File: config.mk
export PLATFORM = asap7
export DESIGN_NAME = pd_gen_switch_ctrl
export DESIGN_NICKNAME = d
export VERILOG_FILES = /design/src/rtl/pd_gen_switch_ctrl.sv
export SDC_FILE = /design/constraint.sdc
export NUM_CORES = 1
export LEC_CHECK = 0
export BUFFER_PORTS_ARGS = -buffer_cell BUFx2_ASAP7_75t_R
export CAP_MARGIN = 20
export CORE_UTILIZATION = 33
export CORNER = WC
export DETAILED_ROUTE_END_ITERATION = 8
export SKIP_CTS_REPAIR_TIMING = 1
export SYNTH_ARGS = -nofsm -noshare
export SYNTH_HDL_FRONTEND = slang
export SYNTH_SLANG_ARGS = --single-unit
File: constraint.sdc
# times in ps, capacitances in fF
create_clock -name clk -period 400 [get_ports clk]
set_input_delay 0 -clock clk [delete_from_list [all_inputs] [get_ports clk]]
set_output_delay 0 -clock clk [all_outputs]
set_load 1 [all_outputs]
File: src/rtl/pd_gen_switch_ctrl.sv
// Gen-change sequencer for the packet identifier path: holds the identifier,
// waits for the pipeline to drain, updates the gen code, settles, then releases.
module pd_gen_switch_ctrl #(
    parameter int unsigned DRAIN_CYCLES  = 4,
    parameter int unsigned SETTLE_CYCLES = 2,
    parameter int unsigned BUSY_TIMEOUT  = 64,
    parameter logic [2:0]  MAX_GEN       = 3'd4
) (
    input  logic       clk,
    input  logic       rst,
    input  logic       req_valid,
    input  logic [2:0] req_gen,
    output logic       req_ready,
    input  logic       pipe_busy,
    output logic [2:0] gen,
    output logic       hld_pd_gen,
    output logic       change_done,
    output logic       change_err
);

    // Zero-valued parameters still need a 1-bit counter to stay legal.
    localparam int unsigned DRAIN_MAX  = (DRAIN_CYCLES  > 0) ? DRAIN_CYCLES  : 1;
    localparam int unsigned SETTLE_MAX = (SETTLE_CYCLES > 0) ? SETTLE_CYCLES : 1;
    localparam int unsigned BUSY_MAX   = (BUSY_TIMEOUT  > 0) ? BUSY_TIMEOUT  : 1;

    localparam int unsigned DW = $clog2(DRAIN_MAX + 1);
    localparam int unsigned SW = $clog2(SETTLE_MAX + 1);
    localparam int unsigned BW = $clog2(BUSY_MAX + 1);

    localparam logic [DW-1:0] DRAIN_LAST  = DW'(DRAIN_MAX - 1);
    localparam logic [SW-1:0] SETTLE_LAST = SW'(SETTLE_MAX - 1);
    localparam logic [BW-1:0] BUSY_LAST   = BW'(BUSY_MAX - 1);

    typedef enum logic [2:0] {
        S_IDLE,
        S_HOLD,
        S_DRAIN,
        S_SWITCH,
        S_SETTLE
    } state_t;

    state_t        r_state;
    logic [2:0]    r_gen;
    logic [2:0]    r_pending;
    logic          r_hld;
    logic          r_ready;
    logic          r_done;
    logic          r_err;
    logic [BW-1:0] r_busy_cnt;
    logic [DW-1:0] r_drain_cnt;
    logic [SW-1:0] r_settle_cnt;

    always_ff @(posedge clk or posedge rst) begin
        if (rst) begin
            r_state      <= S_IDLE;
            r_gen        <= '0;
            r_pending    <= '0;
            r_hld        <= 1'b0;
            r_ready      <= 1'b1;
            r_done       <= 1'b0;
            r_err        <= 1'b0;
            r_busy_cnt   <= '0;
            r_drain_cnt  <= '0;
            r_settle_cnt <= '0;
        end else begin
            r_done <= 1'b0;
            r_err  <= 1'b0;
            case (r_state)
                S_IDLE: begin
                    if (req_valid) begin
                        if (req_gen > MAX_GEN) begin
                            r_err <= 1'b1;
                        end else if (req_gen == r_gen) begin
                            r_done <= 1'b1;
                        end else begin
                            r_pending    <= req_gen;
                            r_busy_cnt   <= '0;
                            r_drain_cnt  <= '0;
                            r_settle_cnt <= '0;
                            r_state      <= S_HOLD;
                            r_hld        <= 1'b1;
                            r_ready      <= 1'b0;
                        end
                    end
                end

                S_HOLD: begin
                    if (pipe_busy) begin
                        if (r_busy_cnt == BUSY_LAST) begin
                            r_state    <= S_IDLE;
                            r_hld      <= 1'b0;
                            r_ready    <= 1'b1;
                            r_err      <= 1'b1;
                            r_busy_cnt <= '0;
                        end else begin
                            r_busy_cnt <= r_busy_cnt + 1'b1;
                        end
                    end else if (DRAIN_CYCLES == 0) begin
                        r_state <= S_SWITCH;
                    end else begin
                        r_state     <= S_DRAIN;
                        r_drain_cnt <= '0;
                    end
                end

                // Busy count is kept across a DRAIN->HOLD bounce so the timeout
                // covers the whole change, not just the latest busy burst.
                S_DRAIN: begin
                    if (pipe_busy) begin
                        r_state     <= S_HOLD;
                        r_drain_cnt <= '0;
                    end else if (r_drain_cnt == DRAIN_LAST) begin
                        r_state <= S_SWITCH;
                    end else begin
                        r_drain_cnt <= r_drain_cnt + 1'b1;
                    end
                end

                S_SWITCH: begin
                    r_gen <= r_pending;
                    if (SETTLE_CYCLES == 0) begin
                        r_state <= S_IDLE;
                        r_hld   <= 1'b0;
                        r_ready <= 1'b1;
                        r_done  <= 1'b1;
                    end else begin
                        r_state      <= S_SETTLE;
                        r_settle_cnt <= '0;
                    end
                end

                S_SETTLE: begin
                    if (r_settle_cnt == SETTLE_LAST) begin
                        r_state <= S_IDLE;
                        r_hld   <= 1'b0;
                        r_ready <= 1'b1;
                        r_done  <= 1'b1;
                    end else begin
                        r_settle_cnt <= r_settle_cnt + 1'b1;
                    end
                end

                default: begin
                    r_state <= S_IDLE;
                    r_hld   <= 1'b0;
                    r_ready <= 1'b1;
                end
            endcase
        end
    end

    assign gen         = r_gen;
    assign hld_pd_gen  = r_hld;
    assign req_ready   = r_ready;
    assign change_done = r_done;
    assign change_err  = r_err;

endmodule
==> results of run 1 <==
## area by class of cell
type / count / area share (%)
inverter: 20 / 3.643
clock buffer: 4 / 1.138
tap: 56 / 6.374
multi-input combinational: 85 / 35.29
tie: 25 / 4.269
timing repair buffer: 43 / 12.29
sequential: 25 / 36.99
## per-layer routing
metal	track usage, %	wire length (um)
M2	10.64	139
M3	8.712	170
M4	1.290	24
M5	1.821	11
M6	0	0
M7	0	0
## Yosys cell counts
library cell  number  area [um2]
DFFASRHQNx1       25       9.477
INVx1             18      0.7873
OA21x2            12       1.225
NAND2x1           10      0.8748
AND3x1             8      0.6998
AOI21x1            8      0.9331
OAI21x1            7      0.8165
AND2x2             4      0.3499
AO21x1             4      0.3499
NOR2x1             4      0.3499
OR3x1              4      0.3499
XNOR2x2            4      0.6415
BUFx2              3      0.2187
OA211x2            3      0.3499
OR2x2              3      0.2624
AND4x1             2      0.2041
AO32x1             2      0.2333
BUFx6f             2      0.2916
OAI22x1            2      0.2916
OR4x1              2      0.2041
AOI211x1           1      0.1750
BUFx3              1     0.08748
BUFx4f             1      0.1166
INVx2              1     0.05832
INVx4              1     0.08748
NAND2x2            1      0.1458
NOR3x1             1      0.1604
OR5x1              1      0.1166
OR5x2              1      0.1312
TIEHIx1            1     0.04374
XOR2x2             1      0.1604
## registers in the layout, summed over array words and instances (netlist names)
signal / flops
change_done: 1
change_err: 1
gen: 3
hld_pd_gen: 1
r_busy_cnt: 7
r_drain_cnt: 3
r_pending: 3
r_settle_cnt: 2
r_state: 3
req_ready: 1
## cells in the final DEF, fill, tap and decap left out, types with 2 or more instances in the layout
master / count
AO21x1: 3
OR2x2: 3
INVx1: 18
NOR2x1: 4
XNOR2x2: 4
AND3x1: 8
NAND2x1: 10
OAI21x1: 7
TIEHIx1: 25
BUFx2: 46
OA21x2: 12
OA211x2: 3
OR4x1: 2
OAI22x1: 2
AOI21x1: 8
AO32x1: 2
DFFASRHQNx1: 25
AND4x1: 2
OR3x1: 4
AND2x2: 4
## where the power goes
group / switching [mW] / leakage, nW / total [mW] / internal, mW
Clock: 0.0167 / 3.77 / 0.0246 / 0.00796
Combinational: 0.0799 / 175 / 0.166 / 0.0856
Sequential: 0.0156 / 55.7 / 0.0940 / 0.0783
## cell families after synthesis
kind of cell	Yosys count	share of synthesized area, %
buf+inv	27	8.159
flops	25	46.93
simple gates	41	19.06
other cells	1	0.2166
xor+xnor	5	3.971
compound gates	39	21.66
## worst max-delay path, stage by stage, from the launching register on
cell         delay (ps)
DFFASRHQNx1         116
BUFx2                48
INVx4                12
BUFx2                35
OR3x1                41
AO21x1               29
AND3x1               44
OA21x2               36
## worst max-delay path by stage
stage	start	end	slack, ps	depth (start not counted)
final	r_state[1]	req_ready	16	7
after global routing	r_state[2]	r_busy_cnt[3]	3	5
after CTS	r_state[1]	req_ready	12	7
after detailed placement	gen[1]	req_ready	18	5
after global placement	gen[1]	req_ready	23	5
after floorplan	r_state[1]	r_busy_cnt[4]	-8	7
## through the flow
| step | TNS (ps) | setup slack [ps] | instances |
|---|---|---|---|
| 2_1_floorplan | -10.43 | -7.694 | 162 |
| 3_3_place_gp | 0 | 23.04 | 240 |
| 3_5_place_dp | 0 | 17.80 | 240 |
| 4_1_cts | 0 | 12.28 | 244 |
| 5_1_grt | 0 | 3.121 | 258 |
| 6_report | 0 | 15.57 | 258 |
==> results_dict.tcl, run 1 <==
set metrics [dict create \
    hold_violations 0 \
    maxCapViolCount 0 \
    synth_warnings 1 \
    drt_iter0_drc 12 \
    cp-start-kind "flop" \
    coreArea_um2 58.79 \
    grt_overflow 0 \
    hold_class "primary input to flop" \
    ff_latch_area_um2 9.477 \
    drc 0 \
    nFillCells 297 \
    initial_utilization_pct 34.35 \
    area_delta_synth_final_pct 26.86 \
    postRouteAntennaNets 0 \
    first_pass_iters 2 \
    grt_max_degree 15 \
    status "finished clean" \
    hp-start "req_gen[1]" \
    crit_path_end_kind "flop" \
    ys_types 31 \
    postSynthCellCount 138 \
    routabilityCongestion 0.5110 \
    tightest_slew_ps 183.3 \
    r2r_slack_ps 16 \
    crit_fanout 5 \
    crit_type "flop to flop" \
    numCtsBuffers 3 \
    hold_end "r_pending[1]" \
    synth_area_per_cell_um2 0.1463 \
    multiInputGateArea_um2 9.040 \
    fmax_mhz 2601 \
    p_per_area_nw_per_um2 11100 \
    placed_area_um2 24.29 \
    ys_ff_latch 25 \
    nets 210 \
    grt_pass1_wl_um 590 \
    row_count 28 \
    seq_area_frac_synth_pct 46.93 \
    whs_ps 8.126 \
    period_share_pct 96.11 \
    fin_area_um2 25.62 \
    wl_um 346 \
    dieArea_um2 96.47 \
    arrival_ps 434 \
    antenna_cells 0 \
    rsz0062_at_grt "false" \
    clock_sinks 25 \
    syn_area_um2 20.19 \
    drv_slew 0 \
    r2r_start "r_state[1]" \
    avgViaCountPerCell 5.566 \
    setup_viol 0 \
    drive_gt1_share_pct 39.11 \
    num_vias 1436 \
    peakVddDrop_mv 2.317 \
    pin_count 14 \
    relSlewSlack_pct 42.73 \
    worst_clock_skew_ps 7.497 \
    grt_use_total_pct 4.595 \
    cts_tree "built" \
    htree_levels 1 \
    wire_per_inst_um 1.341 \
    die_h_um 9.822 \
    worstSkewPairLatency_ps 73 \
    place_hpwl_um 270.1 \
    fin_crit_ps 384.4 \
    clock_path_buffers 2 \
    rr_worst_depth 7 \
    root_buffer "BUFx2" \
    io_buffers 13 \
    clk_pin_slew_worst_paths_ps 64 \
    die_w_um 9.822 \
    final_util_pct 43.58 \
    cp.required_ps 449 \
    first_global_vias 1331 \
    r2r-end "req_ready" \
    min_path_cells 4 \
    finalPower_uw 284.2 \
    p_leak_nw 234.8 \
]
Power figures use the tool's default switching activity.
==> run 2, diff against run 1 <==
--- a/config.mk
+++ b/config.mk
@@ -10,6 +10,7 @@
 export CORE_UTILIZATION = 33
 export CORNER = WC
 export DETAILED_ROUTE_END_ITERATION = 8
+export GPL_TIMING_DRIVEN = 0
 export SKIP_CTS_REPAIR_TIMING = 1
 export SYNTH_ARGS = -nofsm -noshare
 export SYNTH_HDL_FRONTEND = slang
==> constraint.sdc (replaced) <==
# times in ps, capacitances in fF
create_clock -name clk -period 310 [get_ports clk]
set_input_delay 0 -clock clk [delete_from_list [all_inputs] [get_ports clk]]
set_output_delay 0 -clock clk [all_outputs]
set_load 1 [all_outputs]
==> results_dict.tcl, run 2 (synthesis gave the netlist of run 1 again) <==
set metrics [dict create \
    status "finished with violations" \
    violations "negative setup slack" \
    p_comb_share_pct 61.1 \
    row_count 28 \
    avgViaCountPerCell 5.553 \
    seq_power_share_pct 29.2 \
    clock_path_buffers 2 \
    largest_reg_flops 7 \
    drive_gt1_share_pct 44.70 \
    fin_crit_ps 409.3 \
    postRouteAntennaNets 0 \
    clock_sinks 25 \
    antenna_cells 0 \
    pin_count 14 \
    place_hpwl_um 271.5 \
    wire_per_inst_um 1.403 \
    cp.required_ps 360 \
    fmax_mhz 2443 \
    drc 0 \
    largest-register "r_busy_cnt" \
    root_buffer "BUFx2" \
    nFillCells 297 \
    grt_overflow 0 \
    fin_area_um2 27.76 \
    coreArea_um2 58.79 \
    initial_utilization_pct 34.35 \
    swShare_pct 37.20 \
    p_leak_nw 281.0 \
    first_global_vias 1218 \
    clk_pin_slew_worst_paths_ps 66 \
    drv_slew 0 \
    power_switching_uw 156.8 \
    power_frac_clock_pct 9.7 \
    first_pass_iters 2 \
    crit_fanout 5 \
    p_int_uw 264.5 \
    cts_tree "built" \
    grt_pass1_wl_um 578 \
    placed_area_um2 24.13 \
    fin_ws_ps -99.27 \
    nets 225 \
    worst_clock_skew_ps 7.955 \
    finalPower_uw 421.6 \
    die_h_um 9.822 \
    grt_use_total_pct 4.570 \
    period_share_pct 132.0 \
    wl_um 383 \
    worstSkewPairLatency_ps 75 \
    cp-start-kind "flop" \
    layout_common_cells "BUFx2, DFFASRHQNx1, TIEHIx1" \
    htree_levels 1 \
    hold_violations 0 \
    setup_tns_ps -1407 \
    rsz0062_at_grt "true" \
    arrival_ps 460 \
    maxCapViolCount 0 \
    dieArea_um2 96.47 \
    io_buffers 13 \
    hold_class "primary input to flop" \
    relSlewSlack_pct 71.34 \
    p_per_area_nw_per_um2 15190 \
    place_ws_ps -112.0 \
    crit_type "flop to flop" \
    die_w_um 9.822 \
    numCtsBuffers 3 \
    num_vias 1516 \
    setup_viol 24 \
    grt_max_degree 15 \
    drt_iter0_drc 22 \
    final_util_pct 47.22 \
    final_common_cell "BUFx2" \
    r2r_slack_ps -99 \
    area_delta_synth_final_pct 37.47 \
    crit_path_end_kind "flop" \
    peakVddDrop_mv 3.692 \
    routabilityCongestion 0.5297 \
    tightest_slew_ps 91.71 \
]
## run 2: changes by cell type in the layout (fill, tap and decap cells not counted), sizes merged
cell / delta
BUF: +15
## run 2: critical path: stages (launching register included)
cell and delay, ps:
DFFASRHQNx1 131, INVx4 23, OR4x1 65, BUFx6f 32, OR3x1 54, XOR2x2 53, AND2x2 28
## run 2: routing by layer
| metal | routed length [um] | up-vias | track usage (%) |
|---|---|---|---|
| M3 | 187 | 51 | 8.296 |
| M6 | 0 | 0 | 0 |
| M1 | - | 594 | - |
| M4 | 24 | 9 | 1.748 |
| M7 | 0 | - | 0 |
| M5 | 7 | 0 | 1.171 |
| M2 | 163 | 862 | 11.20 |
## run 2: power groups by stage
| stage | combinational, mW | sequential (mW) | clock (mW) |
|---|---|---|---|
| after floorplan | 0.170 | 0.126 | 0 |
| after global placement | 0.192 | 0.129 | 0 |
| after detailed placement | 0.197 | 0.130 | 0 |
| after CTS | 0.198 | 0.128 | 0.0416 |
| after global routing | 0.268 | 0.125 | 0.0436 |
| final | 0.258 | 0.123 | 0.0408 |
## run 2: cell type report
cell class	instances	area [um2]	share of cell area, %
multi-input cells	85	9.171	33.04
repair buffers	52	4.272	15.39
flip-flops and latches	25	9.477	34.14
plain buffers	6	0.7436	2.679
inverters	20	0.9477	3.414
clock buffers	4	0.4228	1.523
tie cells	25	1.094	3.939
well taps	56	1.633	5.882
## run 2: per-stage QoR
| step | hold slack, ps | instances |
|---|---|---|
| after global placement | 34.66 | 231 |
| after CTS | -69.28 | 237 |
| after detailed placement | 29.62 | 233 |
| final | 6.036 | 273 |
| after global routing | 1.010 | 273 |
| after floorplan | -7.954 | 162 |
## run 2: final timing paths
kind                                 end       start  cells past startpoint
max in group asynchronous     change_err         rst                      6
setup / recovery           r_busy_cnt[3]  r_state[1]                      6
min in group asynchronous      req_ready         rst                      5
setup reg to reg           r_busy_cnt[3]  r_state[1]                      6
hold reg to reg               hld_pd_gen  hld_pd_gen                      1
hold / removal                change_err   req_valid                      4
==> run 3, diff against run 2 <==
--- a/config.mk
+++ b/config.mk
@@ -7,10 +7,11 @@
 export LEC_CHECK = 0
 export BUFFER_PORTS_ARGS = -buffer_cell BUFx2_ASAP7_75t_R
 export CAP_MARGIN = 20
-export CORE_UTILIZATION = 33
+export CORE_UTILIZATION = 53
 export CORNER = WC
 export DETAILED_ROUTE_END_ITERATION = 8
 export GPL_TIMING_DRIVEN = 0
+export PLACE_DENSITY = 0.77
 export SKIP_CTS_REPAIR_TIMING = 1
 export SYNTH_ARGS = -nofsm -noshare
 export SYNTH_HDL_FRONTEND = slang
==> results_dict.tcl, run 3 (synthesis gave the netlist of run 1 again) <==
set metrics [dict create \
    instances_no_fill 260 \
    htree_levels 1 \
    num_vias 1556 \
    p_comb_share_pct 61.0 \
    relSlewSlack_pct 70.26 \
    worstSkewPairLatency_ps 77 \
    p_leak_nw 284.5 \
    maxCapViolCount 0 \
    grt_use_total_pct 6.598 \
    antenna_cells 0 \
    io_buffers 13 \
    fin_area_um2 27.57 \
    largest_reg_flops 7 \
    crit_path_end_kind "flop" \
    final_common_cell "BUFx2" \
    crit_fanout 5 \
    status "finished with violations" \
    crit_type "flop to flop" \
    fmax_mhz 2372 \
    die_w_um 8.172 \
    pin_count 14 \
    coreArea_um2 36.25 \
    violations "negative setup slack" \
    cp.required_ps 361 \
    first_global_vias 1280 \
    arrival_ps 472 \
    period_share_pct 136.0 \
    wire_per_inst_um 1.558 \
    hold_class "primary input to flop" \
    die_h_um 8.172 \
    place_hpwl_um 267.7 \
    largest-register "r_busy_cnt" \
    swShare_pct 37.58 \
    rsz0062_at_grt "true" \
    power_switching_uw 159.9 \
    postRouteAntennaNets 0 \
    hold_violations 0 \
    layout_common_cells "BUFx2, DFFASRHQNx1, TIEHIx1" \
    cts_tree "built" \
    drt_iter0_drc 66 \
    nets 224 \
    drv_slew 0 \
    root_buffer "BUFx2" \
    first_pass_iters 2 \
    p_int_uw 265.3 \
    setup_tns_ps -1703 \
    grt_max_degree 15 \
    power_frac_clock_pct 9.7 \
    grt_overflow 0 \
    cp-start-kind "flop" \
    placed_area_um2 23.78 \
    wl_um 405 \
    row_count 22 \
    tightest_slew_ps 95.18 \
    seq_power_share_pct 29.3 \
    drc 0 \
    dieArea_um2 66.78 \
    setup_viol 24 \
    numCtsBuffers 3 \
    grt_pass1_wl_um 559 \
    initial_utilization_pct 55.71 \
    fin_ws_ps -111.5 \
    area_delta_synth_final_pct 36.54 \
    clk_pin_slew_worst_paths_ps 68 \
    fin_crit_ps 421.5 \
    p_per_area_nw_per_um2 15430 \
    peakVddDrop_mv 4.515 \
    clock_path_buffers 2 \
    routabilityCongestion 0.4880 \
    avgViaCountPerCell 5.985 \
    drive_gt1_share_pct 45.83 \
    clock_sinks 25 \
    dp_cells 221 \
    worst_clock_skew_ps 9.180 \
]
## run 3: cell types whose count changed in the layout (fill, tap and decap cells not counted), sizes merged
cell and change:
BUF -1
## run 3: layout make-up
type                            instances  area, um2
Timing Repair Buffer                   52      4.272
Tap cell                               44      1.283
Clock buffer                            4     0.4228
Inverter                               20     0.9477
Multi-Input combinational cell         85      9.419
Buffer                                  5     0.6561
Sequential cell                        25      9.477
Fill cell                             169      8.675
Tie cell                               25      1.094
## run 3: critical path, stage by stage, from the launching register on
cell,delay (ps)
DFFASRHQNx1,133
INVx4,24
OR4x1,68
BUFx6f,33
OR3x1,54
XOR2x2,53
AND2x2,28
## run 3: metal layers
layer	GRT usage, %	vias up	wire, um
M5	2.534	0	11
M7	0	-	0
M2	13.79	851	142
M6	0	0	0
M4	1.610	10	36
M3	14.24	103	214
M1	-	592	-
## run 3: final timing paths
kind / from / end / slack (ps) / depth (start not counted)
setup / recovery: r_state[1] / r_busy_cnt[3] / -112 / 6
hold / removal: req_valid / change_err / 6 / 4
setup reg to reg: r_state[1] / r_busy_cnt[3] / -112 / 6
hold reg to reg: hld_pd_gen / hld_pd_gen / 83 / 1
max in group asynchronous: rst / req_ready / 250 / 5
min in group asynchronous: rst / req_ready / 11 / 5
## run 3: power groups by stage
stage	logic (mW)	registers, mW	clock network [mW]
6_report	0.260	0.125	0.0412
2_1_floorplan	0.170	0.126	0
4_1_cts	0.197	0.128	0.0418
3_5_place_dp	0.196	0.130	0
5_1_grt	0.270	0.126	0.0437
3_3_place_gp	0.191	0.129	0
## run 3: metrics by stage
step	utilization (%)	setup slack, ps	hold slack, ps	total power, mW
2_1_floorplan	-	-97.54	-7.954	0.2967
3_3_place_gp	64.80	-114.6	32.04	0.3201
3_5_place_dp	65.61	-114.3	30.77	0.3259
4_1_cts	66.77	-127.0	-67.76	0.3667
5_1_grt	76.07	-114.1	3.154	0.4403
6_report	76.07	-111.5	6.120	0.4254
